$ cat config.mk
export PLATFORM = ihp-sg13g2
export DESIGN_NAME = pipeline_control_unit
export DESIGN_NICKNAME = d
export VERILOG_FILES = /design/src/rtl/pipeline_control_unit.sv
export SDC_FILE = /design/constraint.sdc
export NUM_CORES = 1
export LEC_CHECK = 0
export BUFFER_PORTS_ARGS = -buffer_cell sg13g2_buf_2
export CAP_MARGIN = 20
export CORE_UTILIZATION = 45
export CTS_CLUSTER_DIAMETER = 150
export DETAILED_ROUTE_END_ITERATION = 12
export PLACE_DENSITY = 0.73
export SLEW_MARGIN = 10
export SYNTH_ARGS = -nofsm -noshare
export SYNTH_HDL_FRONTEND = slang
export SYNTH_SLANG_ARGS = --single-unit
$ cat constraint.sdc
create_clock -name clk -period 3.15 [get_ports clk]
set_input_delay 0 -clock clk [delete_from_list [all_inputs] [get_ports clk]]
set_output_delay 0 -clock clk [all_outputs]
set_load 0.05 [all_outputs]
$ cat src/rtl/pipeline_control_unit.sv
// Control path for the 5-stage RV32I pipeline: ID decode, ID/EX -> EX/MEM -> MEM/WB
// control registers, load-use interlock, branch/jump flush and external-stall freeze.

package alu_pkg;
  localparam logic [3:0] ALU_ADD  = 4'd0;
  localparam logic [3:0] ALU_SUB  = 4'd1;
  localparam logic [3:0] ALU_SLL  = 4'd2;
  localparam logic [3:0] ALU_SLT  = 4'd3;
  localparam logic [3:0] ALU_SLTU = 4'd4;
  localparam logic [3:0] ALU_XOR  = 4'd5;
  localparam logic [3:0] ALU_SRL  = 4'd6;
  localparam logic [3:0] ALU_SRA  = 4'd7;
  localparam logic [3:0] ALU_OR   = 4'd8;
  localparam logic [3:0] ALU_AND  = 4'd9;
endpackage

module pipeline_control_unit #(
  parameter int ALU_OP_W       = 4,
  parameter int EXT_ALU        = 1,
  parameter int LOAD_USE_STALL = 1,
  parameter int REG_ADDR_W     = 5
) (
  input  logic                  clk,
  input  logic                  rst_n,
  input  logic                  id_valid,
  input  logic [31:0]           id_instr,
  input  logic                  stall_ext,
  input  logic                  branch_taken_ex,
  output logic                  hazard_stall,
  output logic                  flush_if_id,
  output logic                  illegal_instr,
  output logic                  ex_valid,
  output logic                  ex_reg_write,
  output logic                  ex_alu_src,
  output logic                  ex_mem_read,
  output logic                  ex_mem_write,
  output logic                  ex_branch,
  output logic                  ex_jump,
  output logic                  ex_jalr,
  output logic                  ex_mem_to_reg,
  output logic [ALU_OP_W-1:0]   ex_alu_op,
  output logic [REG_ADDR_W-1:0] ex_rd,
  output logic [REG_ADDR_W-1:0] ex_rs1,
  output logic [REG_ADDR_W-1:0] ex_rs2,
  output logic                  mem_valid,
  output logic                  mem_reg_write,
  output logic                  mem_mem_read,
  output logic                  mem_mem_write,
  output logic                  mem_mem_to_reg,
  output logic [REG_ADDR_W-1:0] mem_rd,
  output logic                  wb_valid,
  output logic                  wb_reg_write,
  output logic                  wb_mem_to_reg,
  output logic [REG_ADDR_W-1:0] wb_rd
);
  import alu_pkg::*;

  localparam logic [6:0] OPC_R      = 7'b0110011;
  localparam logic [6:0] OPC_I      = 7'b0010011;
  localparam logic [6:0] OPC_LOAD   = 7'b0000011;
  localparam logic [6:0] OPC_STORE  = 7'b0100011;
  localparam logic [6:0] OPC_BRANCH = 7'b1100011;
  localparam logic [6:0] OPC_JAL    = 7'b1101111;
  localparam logic [6:0] OPC_JALR   = 7'b1100111;
  localparam logic [6:0] OPC_LUI    = 7'b0110111;
  localparam logic [6:0] OPC_AUIPC  = 7'b0010111;

  typedef struct packed {
    logic                  valid;
    logic                  reg_write;
    logic                  alu_src;
    logic                  mem_read;
    logic                  mem_write;
    logic                  branch;
    logic                  jump;
    logic                  jalr;
    logic                  mem_to_reg;
    logic [ALU_OP_W-1:0]   alu_op;
    logic [REG_ADDR_W-1:0] rd;
    logic [REG_ADDR_W-1:0] rs1;
    logic [REG_ADDR_W-1:0] rs2;
  } idex_t;

  typedef struct packed {
    logic                  valid;
    logic                  reg_write;
    logic                  mem_read;
    logic                  mem_write;
    logic                  mem_to_reg;
    logic [REG_ADDR_W-1:0] rd;
  } exmem_t;

  typedef struct packed {
    logic                  valid;
    logic                  reg_write;
    logic                  mem_to_reg;
    logic [REG_ADDR_W-1:0] rd;
  } memwb_t;

  logic [6:0]            opcode;
  logic [2:0]            funct3;
  logic [6:0]            funct7;
  logic [REG_ADDR_W-1:0] rd_f;
  logic [REG_ADDR_W-1:0] rs1_f;
  logic [REG_ADDR_W-1:0] rs2_f;

  assign opcode = id_instr[6:0];
  assign funct3 = id_instr[14:12];
  assign funct7 = id_instr[31:25];
  assign rd_f   = REG_ADDR_W'(id_instr[11:7]);
  assign rs1_f  = REG_ADDR_W'(id_instr[19:15]);
  assign rs2_f  = REG_ADDR_W'(id_instr[24:20]);

  idex_t  dec;
  idex_t  idex_q;
  idex_t  idex_next;
  exmem_t exmem_q;
  memwb_t memwb_q;
  logic   dec_illegal;
  logic   uses_rs1;
  logic   uses_rs2;
  logic   has_rd;
  logic   illegal_q;
  logic   illegal_next;
  logic   flush_pending;
  logic   flush_raw;
  logic   flush;
  logic   load_use;
  logic [3:0] f3_op;
  logic [3:0] op;

  // Shared funct3 -> ALU op table; funct7 only matters for the right shifts here.
  always_comb begin
    f3_op = ALU_ADD;
    case (funct3)
      3'b000:  f3_op = ALU_ADD;
      3'b001:  f3_op = ALU_SLL;
      3'b010:  f3_op = ALU_SLT;
      3'b011:  f3_op = ALU_SLTU;
      3'b100:  f3_op = ALU_XOR;
      3'b101:  f3_op = (funct7 == 7'b0100000) ? ALU_SRA : ALU_SRL;
      3'b110:  f3_op = ALU_OR;
      default: f3_op = ALU_AND;
    endcase
  end

  always_comb begin
    dec         = '0;
    dec_illegal = 1'b0;
    uses_rs1    = 1'b0;
    uses_rs2    = 1'b0;
    has_rd      = 1'b0;
    op          = ALU_ADD;
    case (opcode)
      OPC_R: begin
        dec.reg_write = 1'b1;
        has_rd        = 1'b1;
        uses_rs1      = 1'b1;
        uses_rs2      = 1'b1;
        op = (funct3 == 3'b000 && funct7 == 7'b0100000) ? ALU_SUB : f3_op;
      end
      OPC_I: begin
        dec.reg_write = 1'b1;
        dec.alu_src   = 1'b1;
        has_rd        = 1'b1;
        uses_rs1      = 1'b1;
        op            = f3_op;
      end
      OPC_LOAD: begin
        dec.reg_write  = 1'b1;
        dec.alu_src    = 1'b1;
        dec.mem_read   = 1'b1;
        dec.mem_to_reg = 1'b1;
        has_rd         = 1'b1;
        uses_rs1       = 1'b1;
      end
      OPC_STORE: begin
        dec.alu_src   = 1'b1;
        dec.mem_write = 1'b1;
        uses_rs1      = 1'b1;
        uses_rs2      = 1'b1;
      end
      OPC_BRANCH: begin
        dec.branch = 1'b1;
        uses_rs1   = 1'b1;
        uses_rs2   = 1'b1;
        op         = ALU_SUB;
      end
      OPC_JAL: begin
        dec.reg_write = 1'b1;
        dec.jump      = 1'b1;
        has_rd        = 1'b1;
      end
      OPC_JALR: begin
        dec.reg_write = 1'b1;
        dec.jump      = 1'b1;
        dec.jalr      = 1'b1;
        dec.alu_src   = 1'b1;
        has_rd        = 1'b1;
        uses_rs1      = 1'b1;
      end
      OPC_LUI, OPC_AUIPC: begin
        dec.reg_write = 1'b1;
        dec.alu_src   = 1'b1;
        has_rd        = 1'b1;
      end
      default: dec_illegal = 1'b1;
    endcase
    // The legacy ALU only implements ADD/SUB/SLL/SLT.
    if (EXT_ALU == 0 && op inside {ALU_SLTU, ALU_XOR, ALU_SRL, ALU_SRA, ALU_OR, ALU_AND})
      op = ALU_ADD;
    if (dec_illegal) begin
      dec = '0;
    end else begin
      dec.valid     = 1'b1;
      dec.alu_op    = ALU_OP_W'(op);
      dec.rd        = has_rd ? rd_f : '0;
      dec.rs1       = uses_rs1 ? rs1_f : '0;
      dec.rs2       = uses_rs2 ? rs2_f : '0;
      dec.reg_write = dec.reg_write & has_rd & (rd_f != '0);
    end
  end

  assign flush_raw = branch_taken_ex | (idex_q.valid & idex_q.jump);
  assign flush     = flush_raw | flush_pending;
  assign load_use  = (LOAD_USE_STALL != 0) & id_valid & idex_q.valid & idex_q.mem_read &
                     (idex_q.rd != '0) &
                     ((uses_rs1 & (rs1_f == idex_q.rd)) | (uses_rs2 & (rs2_f == idex_q.rd)));

  assign hazard_stall = load_use & ~flush;
  assign flush_if_id  = flush;

  always_comb begin
    idex_next    = '0;
    illegal_next = 1'b0;
    if (!flush && !load_use && id_valid) begin
      idex_next    = dec;
      illegal_next = dec_illegal;
    end
  end

  // A flush seen while frozen is remembered and applied on the first edge that moves.
  always_ff @(posedge clk or negedge rst_n) begin
    if (!rst_n)         flush_pending <= 1'b0;
    else if (stall_ext) flush_pending <= flush_pending | flush_raw;
    else                flush_pending <= 1'b0;
  end

  always_ff @(posedge clk or negedge rst_n) begin
    if (!rst_n) begin
      idex_q    <= '0;
      illegal_q <= 1'b0;
      exmem_q   <= '0;
      memwb_q   <= '0;
    end else if (!stall_ext) begin
      idex_q    <= idex_next;
      illegal_q <= illegal_next;
      exmem_q   <= '{valid: idex_q.valid, reg_write: idex_q.reg_write,
                     mem_read: idex_q.mem_read, mem_write: idex_q.mem_write,
                     mem_to_reg: idex_q.mem_to_reg, rd: idex_q.rd};
      memwb_q   <= '{valid: exmem_q.valid, reg_write: exmem_q.reg_write,
                     mem_to_reg: exmem_q.mem_to_reg, rd: exmem_q.rd};
    end
  end

  assign illegal_instr  = illegal_q;
  assign ex_valid       = idex_q.valid;
  assign ex_reg_write   = idex_q.reg_write;
  assign ex_alu_src     = idex_q.alu_src;
  assign ex_mem_read    = idex_q.mem_read;
  assign ex_mem_write   = idex_q.mem_write;
  assign ex_branch      = idex_q.branch;
  assign ex_jump        = idex_q.jump;
  assign ex_jalr        = idex_q.jalr;
  assign ex_mem_to_reg  = idex_q.mem_to_reg;
  assign ex_alu_op      = idex_q.alu_op;
  assign ex_rd          = idex_q.rd;
  assign ex_rs1         = idex_q.rs1;
  assign ex_rs2         = idex_q.rs2;
  assign mem_valid      = exmem_q.valid;
  assign mem_reg_write  = exmem_q.reg_write;
  assign mem_mem_read   = exmem_q.mem_read;
  assign mem_mem_write  = exmem_q.mem_write;
  assign mem_mem_to_reg = exmem_q.mem_to_reg;
  assign mem_rd         = exmem_q.rd;
  assign wb_valid       = memwb_q.valid;
  assign wb_reg_write   = memwb_q.reg_write;
  assign wb_mem_to_reg  = memwb_q.mem_to_reg;
  assign wb_rd          = memwb_q.rd;

endmodule

==> flow_summary.ini, run 1 <==
[status]
status = complete, no violations

[layout]
diodes = 0
design_area_sq_mm = 0.00530
syn_to_final_growth_pct = 30.9
drive_gt1_share_pct = 28.3
final_nets = 383

[placement]
gp_congestion = 0.572
dp_slack_ns = 1.58
place_area_sq_mm = 0.00482
numPortBuffers = 85
dpl.hpwl_mm = 7.34

[timing]
slew_headroom_pct = 87.5
period_share_pct = 57.2
worst_pin_slew_ns = 0.313
finalClockSkew_ns = 0.00408
worst_slack_ns = 1.35
drv_fanout = 0
rsz0062_at_grt = no
tns_ns = 0
fin_crit_ns = 1.80
hold_violations = 0
max_freq_mhz = 555
maxSlewViolCount = 0
finalSetupViolCount = 0

[pwr]
power_frac_seq_pct = 71.4
combinationalPowerShare_pct = 8.1
intPower_w = 0.000942
p_sw_w = 0.000171
powerDensity_mw_per_mm2 = 210
share_clk_of_total_power_pct = 20.6
ir_worst_vdd_uv = 2010
p_leak_nw = 236
p_total_w = 0.00111
swShare_pct = 15.4

[logic_synthesis]
synth-compound-area-share_pct = 10.3
yosysTopAreaCellShare_pct = 55.6
synth_area_leaders = dfrbpq_1 56%, nand2_1 8.8%, mux2_1 7.6%
syn_nets = 259
ys_seq_area_share_pct = 55.6
synth_warnings = 1
synth_comb_area_leader = simple AND/OR/NAND/NOR gates
synth_cell_types = 29
muxShareOfSynthArea_pct = 7.61
synth_cells = 222
yosysTopAreaCell = dfrbpq_1
synth-seq-cells = 46
synthSimpleGateAreaFrac_pct = 18.9
synth_xor_area_share_pct = 3.58
syn_area_per_cell_sq_um = 18.3
syn_area_sq_mm = 0.00405

[hold_path]
timing.hold.worst.class = in2async

[drt]
avgRoutedWirePerCell_um = 27.4
vias = 1989
vias_per_cell = 5.75
metal2Wirelength_mm = 4.96
routed_wl_mm = 9.49
drt-pass1-iter-count = 4
route.detailed.drc = 0
drtAntennaViolNets = 0
wl_metal4_um = 212
drt_iter0_markers = 116
wl_metal3_mm = 4.29

[worst_setup_path]
path_max_fanout = 8
worstPathRequired_ns = 3.26
worstSetupPathType = reg2reg
worstPathCellList = xor2_1 -> nor3_1 -> nand4_1 -> a21oi_2 -> or3_2 -> buf_1 -> o21ai_1 -> dlygate4sd3_1
critPathLaunchType = flip-flop
arrival_ns = 1.91
worst_path_max_delay_cell = dlygate4sd3_1
timing.reg2reg.setup_slack_ns = 1.35
critical_path.max_stage_delay_ns = 0.38
end_kind = flip-flop

[die]
coreArea_sq_mm = 0.00858
io-pin-count = 86
initial_core_util_pct = 47.2
fp.dieH_um = 130
num_rows = 24
taps = 0
dieArea_sq_mm = 0.0169
die_w_um = 130

[clocking]
cts_root_buf = buf_4
postCtsSetupRepairBufs = 0
clock_latency_ns = 0.22
clk_pin_slew_ns = 0.05
cts_buffers = 9
clock_path_buffers = 2
cts_max_level = 3
cts_tree = built
cts.sink_count = 46

[flow_run]
cap_violations = 0

[global_route]
grt.total_usage_pct = 7.75
grt_pass1_wl_mm = 14.6
antenna_found_initial = 0
grt_overflow = 0
grt_pass1_vias = 2085
grt_max_degree = 9
==> worst max-delay path: cells and delay by family, from the launching register on <==
kind,cells,cell delay (ns)
simple gates,3,0.51
flops,1,0.25
buf+inv,2,0.57
xor+xnor,1,0.13
compound gates,2,0.23
==> metrics by stage <==
step,util [%],hold WS [ns],std cells
after global placement,56.2,0.185,314
after detailed placement,56.2,0.186,314
final,61.8,0.0229,346
after CTS,61.8,0.0105,346
after floorplan,-,0.0970,222
after global routing,61.8,0.00772,346
==> final cells by class <==
type	count	area (sq um)
fill	457	3280
inverter	4	21.8
clock inverter	2	10.9
clock buffer	9	131
timing repair buffer	124	1240
multi-input combinational	161	1640
sequential	46	2250
==> cells by family after synthesis <==
kind of cell,Yosys count
xor gates and xnor gates,10
AOI/OAI and AO/OA,44
buffers and inverters,15
and+or+nand+nor,90
DFF,46
muxes,17
==> power by group through the flow <==
| stage | clock (W) | combinational (W) | sequential (W) |
|---|---|---|---|
| final | 0.000229 | 0.0000898 | 0.000795 |
| after global routing | 0.000257 | 0.0000969 | 0.000794 |
| after CTS | 0.000236 | 0.0000892 | 0.000794 |
| after detailed placement | 0 | 0.0000755 | 0.000805 |
| after global placement | 0 | 0.0000740 | 0.000805 |
| after floorplan | 0 | 0.0000322 | 0.000811 |
==> synth_stat cells <==
library cell  count
a21o_1            3
a21oi_1           7
a21oi_2           1
a22oi_1           2
and2_1            6
and3_1            1
buf_1             7
buf_4             1
buf_8             3
dfrbpq_1         46
inv_1             4
mux2_1           17
nand2_1          49
nand2b_1          2
nand3_1           5
nand3b_1          2
nand4_1           2
nor2_1            6
nor2b_1           3
nor3_1            3
nor4_1            3
nor4_2            1
o21ai_1          31
or2_1             3
or2_2             1
or3_2             1
or4_1             2
xnor2_1           4
xor2_1            6
==> cells in the final DEF, fill, tap and decap left out, drive strengths merged, types with 5 or more instances in the layout <==
master,count
buf,112
nand2,49
dfrbpq,46
o21ai,31
dlygate4sd3,21
mux2,17
a21oi,8
inv,6
xor2,6
and2,6
nor2,6
nand3,5
==> worst paths after layout <==
check	from	endpoint	cells after the start
setup / recovery	ex_rd[1]	ex_rs1[3]	8
hold / removal	rst_n	ex_jump	1
setup reg to reg	ex_rd[1]	ex_rs1[3]	8
hold reg to reg	ex_alu_op[3]	ex_alu_op[3]	2
max in group asynchronous	rst_n	ex_rs1[3]	3
min in group clk	id_instr[4]	ex_mem_write	3
==> routing by layer <==
metal / vias to the layer above / global-route usage (%) / share of wire, %
Metal1: 1046 / - / -
Metal2: 894 / 20.1 / 52
Metal3: 47 / 11.9 / 45
Metal4: 2 / 0 / 2.2
Metal5: - / 0 / 0.22
==> timing repair <==
action / 4_1_cts / 5_1_grt
gates resized for setup: 0 / 0
hold buffers: 21 / 0
endpoints found under the hold margin: 17 / 0
(Power assumes the default switching activity.)
==> run 2, diff against run 1 <==
PLACE_DENSITY = 0.76   (was 0.73)
clock period = 1.5 ns   (was 3.15 ns; I/O delays follow)
==> flow_summary.ini, run 2 (synthesis gave the netlist of run 1 again) <==
[worst_setup_path]
end_kind = flip-flop
arrival_ns = 1.45
worstSetupPathType = reg2reg
path_max_fanout = 8
critPathLaunchType = flip-flop
worstPathRequired_ns = 1.60

[die]
num_rows = 24
io-pin-count = 86
die_w_um = 130
taps = 0
coreArea_sq_mm = 0.00858
fp.dieH_um = 130
dieArea_sq_mm = 0.0169
initial_core_util_pct = 47.2

[hold_path]
timing.hold.worst.class = in2reg

[clocking]
cts_max_level = 3
cts_tree = built
clk_pin_slew_ns = 0.05
cts_hold_buf = 18
postCtsSetupRepairBufs = 0
clock_latency_ns = 0.23
cts_root_buf = buf_4
cts.sink_count = 46
cts_buffers = 9
clock_path_buffers = 2
ctsResizeCount = 0

[drt]
vias = 2008
highest_layer = Metal5
drtAntennaViolNets = 0
drt-pass1-iter-count = 4
routed_wl_mm = 9.12
wl_metal4_um = 257
route.detailed.drc = 0
avgRoutedWirePerCell_um = 26.2
metal2Wirelength_mm = 4.54
drt_iter0_markers = 129
vias_per_cell = 5.77
wl_metal3_mm = 4.32

[flow_run]
cap_violations = 0

[global_route]
antenna_found_initial = 0
grt_max_degree = 9
grt_pass1_vias = 2185
grt_pass1_wl_mm = 14.4
grt.total_usage_pct = 7.54
grt_overflow = 0

[layout]
mostFrequentLayoutCells = 85 x buf_2, 49 x nand2_1, 46 x dfrbpq_1
diodes = 0
instances_no_fill = 348
drive_gt1_share_pct = 28.2
layout_commonest_cell = buf_2
syn_to_final_growth_pct = 30.5
final_nets = 385

[timing]
period_share_pct = 89.8
slew_headroom_pct = 90.6
hold_violations = 0
maxSlewViolCount = 0
drv_fanout = 0
finalClockSkew_ns = 0.00470
fin_crit_ns = 1.35
rsz0062_at_grt = no
tns_ns = 0
finalSetupViolCount = 0
worst_pin_slew_ns = 0.237
max_freq_mhz = 742

[placement]
place_inst = 319
gp_congestion = 0.564
dpl.hpwl_mm = 7.22
numPortBuffers = 85

[pwr]
powerDensity_mw_per_mm2 = 442
p_total_w = 0.00234
ir_worst_vdd_uv = 3320
p_leak_nw = 242

[status]
status = complete, no violations
## run 2: per-layer routing
metal   track usage, %  vias to the layer above
Metal2            18.3                      919
Metal1               -                     1052
Metal3            12.4                       35
Metal5               0                        -
Metal4           0.248                        2
## run 2: final cells by class
class / instances / area (sq um)
Fill cell: 432 / 3290
Sequential cell: 46 / 2250
Multi-Input combinational cell: 161 / 1640
Timing Repair Buffer: 126 / 1230
Clock buffer: 9 / 131
Inverter: 4 / 21.8
Clock inverter: 2 / 10.9
## run 2: worst max-delay path: stages (launching register included)
cell and delay [ns]:
dfrbpq_1 0.24, xor2_1 0.13, nor3_1 0.14, nand4_1 0.17, a21oi_2 0.12, or3_2 0.13, buf_1 0.17, o21ai_1 0.11
## run 2: stage by stage
step | hold slack, ns | instance area (sq um) | setup WS [ns] | util [%]
finish | 0.0224 | 5290 | 0.152 | 61.7
global route | 0.0365 | 5290 | 0.0626 | 61.7
CTS | 0.0113 | 5290 | 0.160 | 61.7
detailed placement | 0.181 | 4850 | 0.178 | 56.6
global placement | 0.183 | 4850 | 0.225 | 56.6
floorplan | 0.0970 | 4050 | 0.231 | -
## run 2: where the power goes
group / internal [W] / switching (W)
combinational: 0.0000899 / 0.0000997
clock: 0.000224 / 0.000255
sequential: 0.00166 / 0.00000402
total: 0.00198 / 0.000359
## run 2: path summary, 6_finish.rpt
check	startpoint	end	slack, ns	depth (start not counted)
setup / recovery	ex_rd[1]	ex_rd[1]	0.15	7
hold / removal	id_instr[4]	ex_mem_read	0.02	4
setup reg to reg	ex_rd[1]	ex_rd[1]	0.15	7
hold reg to reg	ex_rs1[1]	ex_rs1[1]	0.29	2
max in group asynchronous	rst_n	ex_alu_op[2]	0.64	4
min in group asynchronous	rst_n	mem_rd[2]	0.36	2
==> run 3, diff against run 2 <==
SETUP_SLACK_MARGIN = 0.4   (was default)
==> flow_summary.ini, run 3 (synthesis gave the netlist of run 1 again) <==
[drt]
vias = 2071
routed_wl_mm = 9.50
route.detailed.drc = 0
drt_iter0_markers = 139
avgRoutedWirePerCell_um = 25.8
highest_layer = Metal4
wl_metal3_mm = 4.36
drtAntennaViolNets = 0
vias_per_cell = 5.63
wl_metal4_um = 362
metal2Wirelength_mm = 4.79
drt-pass1-iter-count = 4

[layout]
final_nets = 400
regArea_sq_mm = 0.00227
drive_gt1_share_pct = 32.6
instances_no_fill = 368
mostFrequentLayoutCells = 89 x buf_2, 49 x nand2_1, 39 x dfrbpq_1
syn_to_final_growth_pct = 36.9
multiInputGateArea_sq_mm = 0.00168
design_area_sq_mm = 0.00555
nFillCells = 420
layout_commonest_cell = buf_2
diodes = 0

[timing]
period_share_pct = 80.4
finalSetupViolCount = 0
hold_violations = 0
finalClockSkew_ns = 0.00663
drv_fanout = 0
worst_slack_ns = 0.294
maxSlewViolCount = 0
worst_pin_slew_ns = 0.232
max_freq_mhz = 829
fin_crit_ns = 1.21
slew_headroom_pct = 90.7
rsz0062_at_grt = yes
tns_ns = 0

[worst_setup_path]
path_max_fanout = 7
arrival_ns = 1.31
worstSetupPathType = reg2reg
worstPathRequired_ns = 1.60
end_kind = flip-flop
critPathLaunchType = flip-flop

[clocking]
cts.sink_count = 46
cts_tree = built
cts_root_buf = buf_4
clock_latency_ns = 0.23
cts_max_level = 3
clock_path_buffers = 2
clk_pin_slew_ns = 0.05
cts_buffers = 9

[global_route]
grt_overflow = 0
grt.total_usage_pct = 7.75
grt_pass1_wl_mm = 14.7
grt_pass1_vias = 2113
grt_max_degree = 9
antenna_found_initial = 0

[die]
io-pin-count = 86
num_rows = 24
dieArea_sq_mm = 0.0169
coreArea_sq_mm = 0.00858
fp.dieH_um = 130
initial_core_util_pct = 47.2
die_w_um = 130
taps = 0

[pwr]
ir_worst_vdd_uv = 3400
p_total_w = 0.00240
powerDensity_mw_per_mm2 = 433
p_leak_nw = 228

[placement]
place_area_sq_mm = 0.00486
gp_congestion = 0.556
dpl.hpwl_mm = 7.10
numPortBuffers = 85
dp_slack_ns = 0.188
place_inst = 316

[hold_path]
timing.hold.worst.class = in2async

[status]
status = complete, no violations

[flow_run]
cap_violations = 0
-- run 3: final timing paths --
check,from,endpoint,slack (ns),depth (start not counted)
min in group clk,stall_ext,wb_rd[1],0.03,2
hold / removal,rst_n,ex_reg_write,0.02,1
hold reg to reg,ex_rs2[2],ex_rs2[2],0.29,2
max in group asynchronous,rst_n,mem_rd[2],0.95,3
setup reg to reg,ex_rd[2],ex_rs1[4],0.29,9
setup / recovery,ex_rd[2],ex_rs1[4],0.29,9
-- run 3: report_power, final --
part           internal, W  switching [W]  total, W
registers          0.00166     0.00000347   0.00167
clock network     0.000262       0.000275  0.000537
logic            0.0000955       0.000102  0.000197
-- run 3: final cells by class --
cell class / count / share of cell area [%]
flip-flops and latches: 46 / 40.8
multi-input cells: 161 / 30.2
repair buffers: 141 / 25.3
clock buffers: 14 / 3.01
inverters: 4 / 0.425
clock inverters: 2 / 0.196
-- run 3: through the flow --
| step | hold WS, ns | utilization (%) |
|---|---|---|
| 2_1_floorplan | 0.0970 | - |
| 3_3_place_gp | 0.182 | 56.6 |
| 3_5_place_dp | 0.182 | 56.6 |
| 4_1_cts | 0.0117 | 64.0 |
| 5_1_grt | 0.00338 | 64.7 |
| 6_report | 0.0191 | 64.7 |
-- run 3: metal layers --
layer   track usage, %  up-vias
Metal5               0        -
Metal4               0        0
Metal3            12.3       62
Metal2            19.6      925
Metal1               -     1084
-- run 3: critical path, stage by stage (launching register included) --
cell and delay, ns:
dfrbpq_2 0.22, buf_4 0.09, nor4_2 0.10, nand2b_1 0.08, nand4_1 0.06, a21oi_2 0.05
or3_2 0.24, buf_1 0.09, buf_1 0.07, o21ai_1 0.08
-- run 3: repair_timing --
item / CTS / global route
resized for setup: 11 / 4
endpoints found under the setup margin: 27 / 29
hold buffers: 18 / 0
endpoints found under the hold margin: 17 / 0
pin swaps: 6 / 9
setup buffers: 14 / 4
